### src/rtl/alu_pkg.sv
// Shared opcode encodings and FSM state type for the sequential ALU.
package alu_pkg;

    localparam logic [3:0] OP_ADD  = 4'd0;
    localparam logic [3:0] OP_AND  = 4'd1;
    localparam logic [3:0] OP_OR   = 4'd2;
    localparam logic [3:0] OP_NOR  = 4'd3;
    localparam logic [3:0] OP_SLT  = 4'd4;
    localparam logic [3:0] OP_SLL  = 4'd5;
    localparam logic [3:0] OP_SRL  = 4'd6;
    localparam logic [3:0] OP_SUB  = 4'd7;
    localparam logic [3:0] OP_SLTU = 4'd8;
    localparam logic [3:0] OP_SRA  = 4'd9;
    localparam logic [3:0] OP_XOR  = 4'd10;
    localparam logic [3:0] OP_MULU = 4'd11;
    localparam logic [3:0] OP_DIVU = 4'd12;

    typedef enum logic [1:0] {
        ST_IDLE = 2'd0,
        ST_BUSY = 2'd1,
        ST_DONE = 2'd2
    } alu_state_e;

endpackage

### src/rtl/alu_muldiv_iter.sv
// Iterative unsigned multiply (shift-add) and divide (restoring), one bit per cycle.
// The first iteration runs in the start cycle, so done is high WIDTH-1 cycles after start.
module alu_muldiv_iter #(
    parameter  int WIDTH = 8,
    localparam int CW    = $clog2(WIDTH)
) (
    input  logic             clk,
    input  logic             rst,
    input  logic             start,
    input  logic             is_div,
    input  logic [WIDTH-1:0] a,
    input  logic [WIDTH-1:0] b,
    output logic             done,
    output logic [WIDTH-1:0] hi,
    output logic [WIDTH-1:0] lo
);

    localparam logic [CW-1:0] LAST = CW'(WIDTH - 1);

    logic [WIDTH-1:0] acc_q, mq_q, b_q;
    logic             div_q, running_q;
    logic [CW-1:0]    cnt_q;

    logic [WIDTH-1:0] acc_cur, mq_cur, b_cur;
    logic             div_cur;
    logic [WIDTH:0]   sum, shifted;
    logic [WIDTH-1:0] acc_n, mq_n;

    // Start seeds the step logic straight from the operand ports.
    always_comb begin
        acc_cur = start ? '0     : acc_q;
        mq_cur  = start ? a      : mq_q;
        b_cur   = start ? b      : b_q;
        div_cur = start ? is_div : div_q;
        sum     = {1'b0, acc_cur} + (mq_cur[0] ? {1'b0, b_cur} : '0);
        shifted = {acc_cur, mq_cur[WIDTH-1]};
        acc_n   = sum[WIDTH:1];
        mq_n    = {sum[0], mq_cur[WIDTH-1:1]};
        if (div_cur) begin
            if (shifted >= {1'b0, b_cur}) begin
                acc_n = shifted[WIDTH-1:0] - b_cur;
                mq_n  = {mq_cur[WIDTH-2:0], 1'b1};
            end else begin
                acc_n = shifted[WIDTH-1:0];
                mq_n  = {mq_cur[WIDTH-2:0], 1'b0};
            end
        end
    end

    always_ff @(posedge clk) begin
        if (rst) begin
            acc_q     <= '0;
            mq_q      <= '0;
            b_q       <= '0;
            div_q     <= 1'b0;
            running_q <= 1'b0;
            cnt_q     <= '0;
        end else if (start) begin
            acc_q     <= acc_n;
            mq_q      <= mq_n;
            b_q       <= b;
            div_q     <= is_div;
            running_q <= 1'b1;
            cnt_q     <= '0;
        end else if (running_q) begin
            if (cnt_q == LAST) begin
                running_q <= 1'b0;
            end else begin
                acc_q <= acc_n;
                mq_q  <= mq_n;
                cnt_q <= cnt_q + 1'b1;
            end
        end
    end

    assign done = running_q && (cnt_q == LAST);
    assign hi   = acc_q;
    assign lo   = mq_q;

endmodule

### src/rtl/alu_seq.sv
// Sequential ALU: single-cycle ops plus iterative MULU/DIVU behind a valid/ready pair.
// Handshake: a transfer happens on a clock edge where valid && ready; ready never depends on valid.
module alu_seq
    import alu_pkg::*;
#(
    parameter  int WIDTH = 8,
    localparam int SHW   = $clog2(WIDTH)
) (
    input  logic             clk,
    input  logic             rst,
    input  logic             in_valid,
    output logic             in_ready,
    input  logic [3:0]       op,
    input  logic [WIDTH-1:0] a_in,
    input  logic [WIDTH-1:0] b_in,
    input  logic [SHW-1:0]   shamt,
    output logic             out_valid,
    input  logic             out_ready,
    output logic [WIDTH-1:0] res_lo,
    output logic [WIDTH-1:0] res_hi,
    output logic             zero,
    output logic             ovf,
    output logic             err
);

    localparam logic [SHW:0] WIDTH_EXT = (SHW + 1)'(WIDTH);

    alu_state_e state_q, state_d;

    logic             accept, start_iter, iter_done, big_shift;
    logic [WIDTH-1:0] iter_hi, iter_lo;
    logic [WIDTH-1:0] add_r, sub_r, c_lo, c_hi;
    logic             c_ovf, c_err;

    assign accept     = in_valid && in_ready;
    assign start_iter = accept && ((op == OP_MULU) || (op == OP_DIVU && b_in != '0));
    assign in_ready   = (state_q == ST_IDLE);
    assign out_valid  = (state_q == ST_DONE);

    alu_muldiv_iter #(.WIDTH(WIDTH)) u_iter (
        .clk    (clk),
        .rst    (rst),
        .start  (start_iter),
        .is_div (op == OP_DIVU),
        .a      (a_in),
        .b      (b_in),
        .done   (iter_done),
        .hi     (iter_hi),
        .lo     (iter_lo)
    );

    always_ff @(posedge clk) begin
        if (rst) state_q <= ST_IDLE;
        else     state_q <= state_d;
    end

    always_comb begin
        state_d = state_q;
        case (state_q)
            ST_IDLE: if (accept)    state_d = start_iter ? ST_BUSY : ST_DONE;
            ST_BUSY: if (iter_done) state_d = ST_DONE;
            ST_DONE: if (out_ready) state_d = ST_IDLE;
            default:                state_d = ST_IDLE;
        endcase
    end

    // Single-cycle results; divide-by-zero also resolves here without iterating.
    always_comb begin
        add_r     = a_in + b_in;
        sub_r     = a_in - b_in;
        big_shift = ({1'b0, shamt} >= WIDTH_EXT);
        c_lo      = '0;
        c_hi      = '0;
        c_ovf     = 1'b0;
        c_err     = 1'b0;
        case (op)
            OP_ADD: begin
                c_lo  = add_r;
                c_ovf = (a_in[WIDTH-1] == b_in[WIDTH-1]) && (add_r[WIDTH-1] != a_in[WIDTH-1]);
            end
            OP_SUB: begin
                c_lo  = sub_r;
                c_ovf = (a_in[WIDTH-1] != b_in[WIDTH-1]) && (sub_r[WIDTH-1] != a_in[WIDTH-1]);
            end
            OP_AND:  c_lo = a_in & b_in;
            OP_OR:   c_lo = a_in | b_in;
            OP_NOR:  c_lo = ~(a_in | b_in);
            OP_XOR:  c_lo = a_in ^ b_in;
            OP_SLT:  c_lo = {{(WIDTH-1){1'b0}}, ($signed(a_in) < $signed(b_in))};
            OP_SLTU: c_lo = {{(WIDTH-1){1'b0}}, (a_in < b_in)};
            OP_SLL:  c_lo = big_shift ? '0 : (a_in << shamt);
            OP_SRL:  c_lo = big_shift ? '0 : (a_in >> shamt);
            OP_SRA:  c_lo = big_shift ? {WIDTH{a_in[WIDTH-1]}} : WIDTH'($signed(a_in) >>> shamt);
            OP_DIVU: begin
                c_lo  = '1;
                c_hi  = a_in;
                c_err = 1'b1;
            end
            default: c_err = 1'b1;
        endcase
    end

    always_ff @(posedge clk) begin
        if (rst) begin
            res_lo <= '0;
            res_hi <= '0;
            zero   <= 1'b1;
            ovf    <= 1'b0;
            err    <= 1'b0;
        end else if (state_q == ST_IDLE && accept && !start_iter) begin
            res_lo <= c_lo;
            res_hi <= c_hi;
            zero   <= (c_lo == '0);
            ovf    <= c_ovf;
            err    <= c_err;
        end else if (state_q == ST_BUSY && iter_done) begin
            res_lo <= iter_lo;
            res_hi <= iter_hi;
            zero   <= (iter_lo == '0);
            ovf    <= 1'b0;
            err    <= 1'b0;
        end
    end

endmodule

### config.mk
export PLATFORM = asap7
export DESIGN_NAME = alu_seq
export DESIGN_NICKNAME = d
export VERILOG_FILES = /design/src/rtl/alu_pkg.sv /design/src/rtl/alu_muldiv_iter.sv /design/src/rtl/alu_seq.sv
export SDC_FILE = /design/constraint.sdc
export NUM_CORES = 1
export LEC_CHECK = 0
export BUFFER_PORTS_ARGS = -buffer_cell BUFx2_ASAP7_75t_R
export CORE_MARGIN = 1.2
export CORE_UTILIZATION = 45
export CORNER = TC
export DETAILED_ROUTE_END_ITERATION = 10
export PLACE_DENSITY = 0.61
export SETUP_SLACK_MARGIN = 15.0
export SLEW_MARGIN = 25
export SYNTH_ARGS = -nofsm -noshare
export SYNTH_HDL_FRONTEND = slang
export SYNTH_SLANG_ARGS = --single-unit
### constraint.sdc
# times in ps, capacitances in fF
create_clock -name clk -period 1016 [get_ports clk]
set_input_delay 101.6 -clock clk [delete_from_list [all_inputs] [get_ports clk]]
set_output_delay 101.6 -clock clk [all_outputs]
set_load 1 [all_outputs]
Word level (Yosys, flattened, before mapping)
Cells that the tools add are included.

Add/sub/neg operators: 5. Magnitude comparators: 3. Equality and inequality tests: 23. Shift operators: 3. Muxes and demuxes: 36. Bitwise logic cells: 5. Reductions and logical operators: 23.

Operator list (number): $mux 8 (18); $pmux 8 s12 (1); $eq 4x4->1 const B (5); $eq 4x3->1 const B (4); $logic_not 8->1 (2); $lt 8x8->1 (2); $sub 8x8->8 (2); $mux 1 (11); $reduce_or 11->1 (1); $add 8x9->9 (1); $ge 9x8->1 (1); $logic_and 1x1->1 (9); $add 8x8->8 (1); $and 8x8->8 (1); $eq 4x2->1 const B (2); $mux 2 (4); $not 8->8 (1); $or 8x8->8 (1); $reduce_bool 8->1 (1); $shl 8x3->8 (1); $shr 8x3->8 (1); $sshr 8x3->8 (1); $xor 8x8->8 (1); $pmux 2 s3 (1); 19 further kinds (25).

Register bits: 50. Input bits: 27. Output and inout port bits: 21. Logic and storage cells: 110.

Logic depth before layout (Yosys ltp)
Gate-level depths: netlist of the first run.

Word-level depth: 11. Mapped depth: 17.

By module
From an unflattened synthesis of the first run, not the netlist that was laid out.

Cell total of the unflattened synthesis: 863. Area, all modules: 96.447 um^2.

Modules (own cells, without submodules): alu_seq (times used 1, cells each 497, area each 53.961 um^2); alu_muldiv_iter (times used 1, cells each 366, area each 42.486 um^2).

Least setup slack after synthesis of the first run
No wires, ideal clock.

Path kind: input to register. From: input port op[1]. To: register u_iter.acc_q[5] (netlist: u_iter.hi[5]). Setup time: 20.1 ps. Arrival time: 550.3 ps. Data required time: 995.9 ps. Path slack: 445.6 ps. Cell stages on the path: 17. Path buffers: 5. Path through: BUFx6f OR2x2 OR3x1 OA21x2 BUFx3 BUFx3 BUFx3 BUFx2 AO21x1 FAx1 INVx1 OA21x2 OA211x2 MAJx2 OAI21x1 AO221x1 AND3x2.

Cells in the longest elaborated chain, start to end: 11. Elaborated cells between the ends (all ways): 21. Those cells by class: add/sub (2); order compare (1); eq/ne (3); mux (10); reduce/logical (5).

RTL lines: from (decl) (RTL line alu_seq.sv:13) `input logic [3:0] op,`; $eq 4x4->1 (RTL line alu_seq.sv:36, alu_seq.sv:44); $logic_and 1x1->1 (RTL line alu_seq.sv:36) `assign start_iter = accept && ((op == OP_MULU) || (op == OP_DIVU && b_in != '0));`; $logic_or 1x1->1 (RTL line alu_seq.sv:36); $logic_and 1x1->1 (RTL line alu_seq.sv:36); $mux 8, on equally long branches (RTL line alu_muldiv_iter.sv:33, alu_muldiv_iter.sv:31, alu_muldiv_iter.sv:32); $mux 8, or another cell as far along (RTL line alu_muldiv_iter.sv:35) `sum = {1'b0, acc_cur} + (mq_cur[0] ? {1'b0, b_cur} : '0);`; $add 8x9->9 / $mux 8 (equally long branches) (RTL line alu_muldiv_iter.sv:35, alu_muldiv_iter.sv:40); $mux 8 (RTL line alu_muldiv_iter.sv:39) `if (div_cur) begin`; $mux 8 (RTL line alu_muldiv_iter.sv:66) `if (cnt_q == LAST) begin`; $mux 8 (RTL line alu_muldiv_iter.sv:65) `end else if (running_q) begin`; $mux 8 (RTL line alu_muldiv_iter.sv:58) `end else if (start) begin`; to (signal assigned) (RTL line alu_muldiv_iter.sv:59) `acc_q <= acc_n;`; to (signal assigned) (RTL line alu_muldiv_iter.sv:69) `acc_q <= acc_n;`; to (decl) (RTL line alu_muldiv_iter.sv:20) `logic [WIDTH-1:0] acc_q, mq_q, b_q;`.

Parallel ways exist; a longest one is shown, timed or not. The select of a mux whose other input is x is not followed. A chain may end at the register's enable or synchronous reset.

Worst setup path after layout of the first run
From: register state_q[1]. To: register u_iter.acc_q[5] (netlist: u_iter.hi[5]).

Cells in the longest elaborated chain, start to end: 10. Elaborated cells between the ends (all ways): 19. Those cells by class: add/sub (2); order compare (1); eq/ne (1); mux (10); reduce/logical (5).

RTL lines: from (decl) (RTL line alu_seq.sv:28) `alu_state_e state_q, state_d;`; from (signal assigned) (RTL line alu_seq.sv:54) `else state_q <= state_d;`; $logic_not 2->1 (*) (RTL line alu_seq.sv:37) `assign in_ready = (state_q == ST_IDLE);`; $logic_and 1x1->1 (*) (RTL line alu_seq.sv:35) `assign accept = in_valid && in_ready;`; $logic_and 1x1->1 (*) (RTL line alu_seq.sv:36); $mux 8, on equally long branches (RTL line alu_muldiv_iter.sv:33, alu_muldiv_iter.sv:31, alu_muldiv_iter.sv:32); $mux 8, or another cell as far along (RTL line alu_muldiv_iter.sv:35); $add 8x9->9 / $mux 8 (equally long branches) (RTL line alu_muldiv_iter.sv:35, alu_muldiv_iter.sv:40); $mux 8 (RTL line alu_muldiv_iter.sv:39); $mux 8 (RTL line alu_muldiv_iter.sv:66); $mux 8 (RTL line alu_muldiv_iter.sv:65); $mux 8 (RTL line alu_muldiv_iter.sv:58).

Every way passes the cells marked *; elsewhere a longest branch is shown, timed or not. The select of a mux whose other input is x is not followed.

==> flow_summary.toml, run 1 <==
[worst_setup_path]
critPathArrivalTime_ps = 597
cp_data_required_time_ps = 1069
critPathLaunch = "state_q[1]$_SDFFE_PP0P_"
cp.buffers_inverters = 1
crit_slowest_cell = "OA21x2"
reg2reg_from = "state_q[1]$_SDFFE_PP0P_"
worstPathMaxFanout = 46
cp_slowest_stage_delay_ps = 78
crit_path_frequent_cell = "OA21x2"
crit_type = "reg -> reg"
start_kind = "flop"
cp-end-kind = "flop"
critical_path.top_delay_family = "compound AO/OA/AOI/OAI gates"
worstPathCellList = "NAND3x1 -> OR4x2 -> OA21x2 -> AO21x1 -> FAx1 -> INVx1 -> OA21x2 -> OA211x2 -> MAJx2 -> OAI21x1 -> AO221x1 -> AND3x2"

[cts]
cts_tree = "done"
cts_buffers = 5
h-tree-depth = 2
holdBufCountCts = 0
cts-root-buf = "BUFx4"
clk_latency_ps = 63
ctsLongestPathBuffers = 2
cts.sinks = 50
post-cts-setup-buffers = 0
clk_pin_slew_ps = 31
postCtsResizedCells = 0

[global_routing]
grt_pass1_vias = 6428
track_usage_pct = 10.7
overflow = 0
grt_pass1_wl_um = 3590
grt_max_degree = 47

[placement]
place_congestion = 0.609
port_buffers = 47
dpl.hpwl_um = 1800

[routing]
vias = 7473
drt-initial-drc-count = 193
wire_per_inst_um = 2.83
drt-total-wl_um = 2400
drc = 0
ant_nets = 0
vias_per_cell = 8.81
drt-pass1-iter-count = 4

[cells_and_area]
n_antenna_cell = 0
finalNetCount = 781
fillerInstances = 999
area_growth_pct = 2.77
drive_gt1_share_pct = 43.3

[synthesis]
ys_seq_elements = 50
synthXorXnorAreaFrac_pct = 6.50
ys_async_sr_fraction_pct = 0
synthTopCellsByArea = "DFFHQNx1 (17%), OA211x2 (9.3%), OA21x2 (8.0%)"
synth_fa_ha_area_share_pct = 4.54
synth_largest_area_cell = "DFFHQNx1"
syn_inst = 756
synth_seq_area_share_pct = 16.9
synth.cell_area_sq_um = 86.4
synth_cell_type_count = 41
synth_warnings = 1
synth.avg_cell_area_sq_um = 0.114
syn_nets = 790
yosys.area_share.simple_pct = 25.0
synth_compound_area_share_pct = 37.3
synth_comb_area_leader = "compound AO/OA/AOI/OAI gates"
ys.flop_type = "DFFHQNx1"
yosysTopAreaCellShare_pct = 16.9

[floorplanning]
start_util_pct = 46.5
rows = 50
fp.dieArea_sq_um = 264
die_h_um = 16.3
die_w_um = 16.3
core_area_sq_um = 186
io_pins = 48

[pwr]
ir_drop_v = 0.000745
p_seq_share_pct = 34.0
p_sw_mw = 0.0683
power.density_nw_per_um2 = 2170
internal-power_mw = 0.124
sw_frac_of_total_pct = 35.5
power_mw = 0.192
leakage_nw = 80.5
p_clk_share_pct = 23.7
p_comb_share_pct = 42.2

[job]
drv_cap = 0

[status]
status = "finished clean"

[sta]
holdWs_ps = 62.1
fin_skew_ps = 5.42
period_minus_slack_ps = 544
tns_ps = 0
finalSetupViolCount = 0
finalMaxSlewViolations = 0
max_slew_margin_pct = 39.6
worst_pin_slew_ps = 193
post-route-period-util_pct = 53.6
fmax_mhz = 1840
hold_viol = 0
grt_setup_unrepaired = "no"

[min_path]
min_from = "out_ready"
holdCritPathClass = "in -> reg"
## flip-flops by register name (all words and copies together) (netlist names)
signal	cells
u_iter.lo	8
ovf	1
u_iter.running_q	1
u_iter.b_q	8
u_iter.cnt_q	3
res_lo	8
zero	1
u_iter.div_q	1
state_q	2
u_iter.hi	8
res_hi	8
err	1
## worst reg2reg max path, stage delays in order (launching register included)
cell and delay [ps]:
DFFHQNx1 76, NAND3x1 37, OR4x2 70, OA21x2 78, AO21x1 67, FAx1 35
INVx1 15, OA21x2 22, OA211x2 37, MAJx2 34, OAI21x1 12, AO221x1 26
AND3x2 28
## final timing paths
path	endpoint	slack (ps)	depth (start not counted)
hold reg to reg	res_lo[1]$_SDFFE_PP0P_	69	2
setup reg to reg	u_iter.hi[5]$_SDFFE_PP0P_	472	12
hold / removal	state_q[1]$_SDFFE_PP0P_	62	3
setup / recovery	u_iter.hi[5]$_SDFFE_PP0P_	472	12
## power by group through the flow
stage | clock network [mW] | registers, mW | logic, mW
floorplan | 0 | 0.0663 | 0.0721
global placement | 0 | 0.0680 | 0.0799
detailed placement | 0 | 0.0681 | 0.0802
CTS | 0.0452 | 0.0655 | 0.0804
global route | 0.0469 | 0.0656 | 0.0844
finish | 0.0456 | 0.0655 | 0.0813
## logic make-up after synthesis
logic type,Yosys count
buffers and inverters,137
XOR/XNOR,35
AO/OA/AOI/OAI,272
adder cells (fa/ha/maj),26
flip-flops,50
AND/OR/NAND/NOR,236
## routing by layer
metal,routed length (um),vias up,GRT usage [%]
M4,309,45,2.92
M2,911,4074,26.5
M7,0,-,0
M5,34,2,1.39
M6,2,0,0
M1,-,2704,-
M3,1150,648,20.8
## placed cells by master, fill, tap and decap left out, drive strengths merged
cell    instances
OR3            38
OR5             4
AND4           11
AOI211          7
NOR3            1
OA31            4
AND5            4
OR2            11
NAND2          34
OR4            21
AO21           41
OA222           9
DFFHQN         50
NOR2           45
MAJ            19
AOI22           3
XNOR2          23
AND2           40
FA              7
AO211           1
AOI221          4
BUF            55
OA22            8
AO22            1
INV            74
OAI22           6
AOI21          21
AND3           25
OA211          69
OA21           68
XOR2           12
NAND3           2
AO31            1
OAI21          16
AO32            5
AO221           8
## through the flow
step	util [%]	instance area (sq um)	setup slack (ps)	cells
finish	47.8	88.8	472	848
global route	47.8	88.8	460	848
CTS	47.8	88.8	483	848
detailed placement	47.1	87.6	413	840
global placement	47.1	87.6	421	840
floorplan	-	86.4	446	756
## area by class of cell
cell class                 count  area, sq um  area share (%)
multi-input combinational    569         63.3            71.3
sequential                    50         14.6            16.4
timing repair buffer          48         3.51            3.96
inverter                      73         3.21            3.61
tap                          100         2.92            3.28
clock buffer                   7         1.15            1.30
clock inverter                 1        0.102           0.115
## Yosys cell counts (12+ instances only)
master,count
AND2x2,40
AND3x1,24
AO21x1,41
AOI21x1,21
BUFx2,49
DFFHQNx1,50
INVx1,72
MAJx2,19
NAND2x1,34
NOR2x1,45
OA211x2,69
OA21x2,68
OAI21x1,16
OR3x1,38
OR4x1,20
XNOR2x2,23
XOR2x2,12
Note: power is estimated with default switching activity, not from simulation.
==> inputs of run 2 (changes only) <==
clock period = 520 ps   (was 1016 ps; I/O delays follow)
==> flow_summary.toml, run 2 (synthesized netlist as in run 1, its figures left out) <==
[cts]
cts.sinks = 50
holdBufCountCts = 0
cts_buffers = 5
h-tree-depth = 2
clk_latency_ps = 63
clk_pin_slew_ps = 32
postCtsResizedCells = 0
post-cts-setup-buffers = 0
cts-root-buf = "BUFx4"
cts_tree = "done"
ctsLongestPathBuffers = 2

[global_routing]
grtUsagem4_pct = 3.31
grt_pass1_wl_um = 3590
track_usage_pct = 10.7
overflow = 0
m2_usage_pct = 26.1
busiest_layer = "M2"
grt_pass1_vias = 6594
use_m3_pct = 20.9
grt_max_degree = 34

[floorplanning]
rows = 50
start_util_pct = 46.5
core_area_sq_um = 186
die_h_um = 16.3
die_w_um = 16.3
io_pins = 48
fp.dieArea_sq_um = 264

[sta]
worst_pin_slew_ps = 158
max_slew_margin_pct = 50.5
finalSetupViolCount = 0
post-route-period-util_pct = 90.6
fin_skew_ps = 5.50
fmax_mhz = 2120
holdWs_ps = 11.1
tns_ps = 0
period_minus_slack_ps = 471
finalMaxSlewViolations = 0
grt_setup_unrepaired = "no"
hold_viol = 0

[pwr]
leakage_nw = 83.6
power.density_nw_per_um2 = 3970
ir_drop_v = 0.00123

[cells_and_area]
layout_commonest_cell = "INVx1"
area_growth_pct = 5.09
fin_util_pct = 48.9
mostFrequentLayoutCells = "INVx1 (72), OA211x2 (69), OA21x2 (68)"
drive_gt1_share_pct = 45.1
fillerInstances = 1042
n_antenna_cell = 0
finalNetCount = 806

[placement]
port_buffers = 47
place_congestion = 0.622
dpl.hpwl_um = 1820

[routing]
vias_per_cell = 8.53
ant_nets = 0
wire_per_inst_um = 2.73
drt-pass1-iter-count = 4
vias = 7447
drt-initial-drc-count = 215
drt-total-wl_um = 2390
drc = 0

[job]
drv_cap = 0

[worst_setup_path]
crit_type = "reg -> reg"
r2r-end = "u_iter.hi[5]$_SDFFE_PP0P_"
start_kind = "flop"
critPathArrivalTime_ps = 521
critPathCapture = "u_iter.hi[5]$_SDFFE_PP0P_"
critPathLaunch = "state_q[0]$_SDFFE_PP0P_"
reg2reg_from = "state_q[0]$_SDFFE_PP0P_"
rr_worst_depth = 13
worstPathMaxFanout = 9
ff2ff_setup_slack_ps = 49
cp_data_required_time_ps = 570
cp-end-kind = "flop"

[status]
status = "finished clean"

[min_path]
holdCritPathClass = "in -> reg"
-- run 2: metal layers --
layer | up-vias | routed length, um
M6 | 0 | 0
M7 | - | 0
M1 | 2755 | -
M5 | 0 | 33
M4 | 42 | 304
M3 | 571 | 1140
M2 | 4079 | 910
-- run 2: final cells by class --
class / count / area, sq um / area share, %
clock buffers: 6 / 0.714 / 0.787
repair buffers: 73 / 5.82 / 6.41
multi-input cells: 569 / 63.4 / 69.8
inverters: 73 / 3.21 / 3.53
clock inverters: 2 / 0.190 / 0.209
flip-flops and latches: 50 / 14.6 / 16.1
well taps: 100 / 2.92 / 3.21
-- run 2: worst min-delay path by stage --
| stage | startpoint | end | slack [ps] | depth (start not counted) |
|---|---|---|---|---|
| 4_1_cts | out_ready | state_q[1]$_SDFFE_PP0P_ | 10 | 3 |
| 2_1_floorplan | b_in[2] | u_iter.b_q[2]$_SDFF_PP0_ | 62 | 2 |
| 6_report | out_ready | state_q[1]$_SDFFE_PP0P_ | 11 | 3 |
| 5_1_grt | out_ready | state_q[1]$_SDFFE_PP0P_ | 9 | 3 |
| 3_3_place_gp | err$_SDFFE_PP0P_ | err$_SDFFE_PP0P_ | 67 | 2 |
| 3_5_place_dp | err$_SDFFE_PP0P_ | err$_SDFFE_PP0P_ | 68 | 2 |
-- run 2: through the flow --
step / cells / area, sq um / setup WS (ps) / power, mW
2_1_floorplan: 756 / 87.0 / 16.2 / 0.272
3_3_place_gp: 865 / 89.9 / 5.39 / 0.293
3_5_place_dp: 865 / 89.9 / 0.533 / 0.294
4_1_cts: 873 / 90.8 / 55.0 / 0.359
5_1_grt: 873 / 90.8 / 38.4 / 0.370
6_report: 873 / 90.8 / 48.7 / 0.360
-- run 2: where the power goes --
part	switching (mW)	internal, mW	total [mW]
logic	0.0831	0.0795	0.163
registers	0.00728	0.121	0.128
clock network	0.0418	0.0278	0.0696
total	0.132	0.228	0.360
-- run 2: worst max-delay path, cell delays in order (launching register included) --
cell	delay, ps
DFFHQNx1	75
NAND3x1	34
OR4x2	68
OA211x2	49
NAND2x1	14
INVx1	13
FAx1	30
INVx1	14
OA21x2	20
OA211x2	38
MAJx2	34
OAI21x1	13
AO221x1	26
AND3x2	28
==> inputs of run 3 (changes only) <==
REMOVE_ABC_BUFFERS = 1   (was default)
==> flow_summary.toml, run 3 (synthesized netlist as in run 1, its figures left out) <==
[status]
status = "finished clean"

[cts]
clk_latency_ps = 62
postCtsResizedCells = 0
holdBufCountCts = 0
h-tree-depth = 2
post-cts-setup-buffers = 0
cts.sinks = 50
cts_tree = "done"
ctsLongestPathBuffers = 2
clk_pin_slew_ps = 32
cts_buffers = 5
cts-root-buf = "BUFx4"

[pwr]
power.density_nw_per_um2 = 4120
leakage_nw = 83.7
ir_drop_v = 0.00109

[worst_setup_path]
cp-end-kind = "flop"
r2r-end = "u_iter.hi[5]$_SDFFE_PP0P_"
critPathLaunch = "state_q[1]$_SDFFE_PP0P_"
cp_data_required_time_ps = 572
start_kind = "flop"
reg2reg_from = "state_q[1]$_SDFFE_PP0P_"
ff2ff_setup_slack_ps = 37
critPathArrivalTime_ps = 534
critPathCapture = "u_iter.hi[5]$_SDFFE_PP0P_"
worstPathMaxFanout = 9
rr_worst_depth = 13
crit_type = "reg -> reg"

[min_path]
holdCritPathClass = "in -> reg"

[sta]
hold_viol = 0
post-route-period-util_pct = 92.8
period_minus_slack_ps = 483
finalSetupViolCount = 0
worst_pin_slew_ps = 161
finalMaxSlewViolations = 0
max_slew_margin_pct = 49.7
fmax_mhz = 2070
fin_ws_ps = 37.3
tns_ps = 0
fin_skew_ps = 3.94
grt_setup_unrepaired = "no"

[global_routing]
grt_pass1_vias = 6551
track_usage_pct = 10.6
overflow = 0
grt_max_degree = 34
grt_pass1_wl_um = 3570

[job]
drv_cap = 0

[floorplanning]
rows = 50
die_h_um = 16.3
core_area_sq_um = 186
io_pins = 48
start_util_pct = 46.5
fp.dieArea_sq_um = 264
die_w_um = 16.3

[placement]
port_buffers = 47
post-place-ws_ps = 4.08
place_congestion = 0.646
dpl.hpwl_um = 1800

[cells_and_area]
n_antenna_cell = 0
area_growth_pct = 5.42
layout_commonest_cell = "INVx1"
mostFrequentLayoutCells = "INVx1 (72), OA211x2 (69), OA21x2 (68)"
drive_gt1_share_pct = 45.3
fin_util_pct = 49.0
finalNetCount = 808

[routing]
drt-initial-drc-count = 246
vias = 7540
vias_per_cell = 8.62
wire_per_inst_um = 2.70
drt-total-wl_um = 2360
ant_nets = 0
drc = 0
drt-pass1-iter-count = 4
run 3: worst max-delay path: stages (launching register included):
cell	delay, ps
DFFHQNx1	76
NAND3x1	33
OR4x2	66
OA211x2	60
NAND2x1	20
INVx1	13
FAx1	30
INVx1	14
OA21x2	21
OA211x2	37
MAJx2	33
OAI21x1	12
AO221x1	26
AND3x2	28
run 3: how the worst min path moves through the flow:
stage / endpoint / start / depth (start not counted)
5_1_grt: state_q[1]$_SDFFE_PP0P_ / out_ready / 3
4_1_cts: state_q[1]$_SDFFE_PP0P_ / out_ready / 3
6_report: state_q[1]$_SDFFE_PP0P_ / out_ready / 3
3_3_place_gp: u_iter.cnt_q[2]$_SDFFE_PP0P_ / u_iter.cnt_q[2]$_SDFFE_PP0P_ / 1
2_1_floorplan: err$_SDFFE_PP0P_ / rst / 1
3_5_place_dp: err$_SDFFE_PP0P_ / err$_SDFFE_PP0P_ / 2
run 3: final cells by class:
type / count / area [sq um]
multi-input cells: 569 / 63.3
repair buffers: 75 / 5.88
clock inverters: 1 / 0.117
fillers: 1006 / 94.8
flip-flops and latches: 50 / 14.6
clock buffers: 7 / 1.06
well taps: 100 / 2.92
inverters: 73 / 3.21
run 3: where the power goes:
part	internal [mW]	leakage (nW)	total (mW)	switching [mW]
clock	0.0415	1.60	0.0843	0.0428
combinational	0.0797	71.1	0.163	0.0837
sequential	0.121	11.0	0.127	0.00689
run 3: per-stage QoR:
stage          instances  hold slack [ps]  total power [mW]  area, sq um
2_1_floorplan        692             46.7             0.253         81.1
3_3_place_gp         867             68.2             0.293         89.9
3_5_place_dp         867             67.7             0.294         89.9
4_1_cts              875             11.8             0.374         91.1
5_1_grt              875             11.0             0.386         91.1
6_report             875             12.0             0.375         91.1
run 3: per-layer routing:
metal / up-vias / wire length (um) / track usage (%)
M1: 2759 / - / -
M2: 4149 / 921 / 26.2
M3: 594 / 1110 / 20.7
M4: 36 / 284 / 2.45
M5: 2 / 40 / 1.70
M6: 0 / 0 / 0
M7: - / 0 / 0
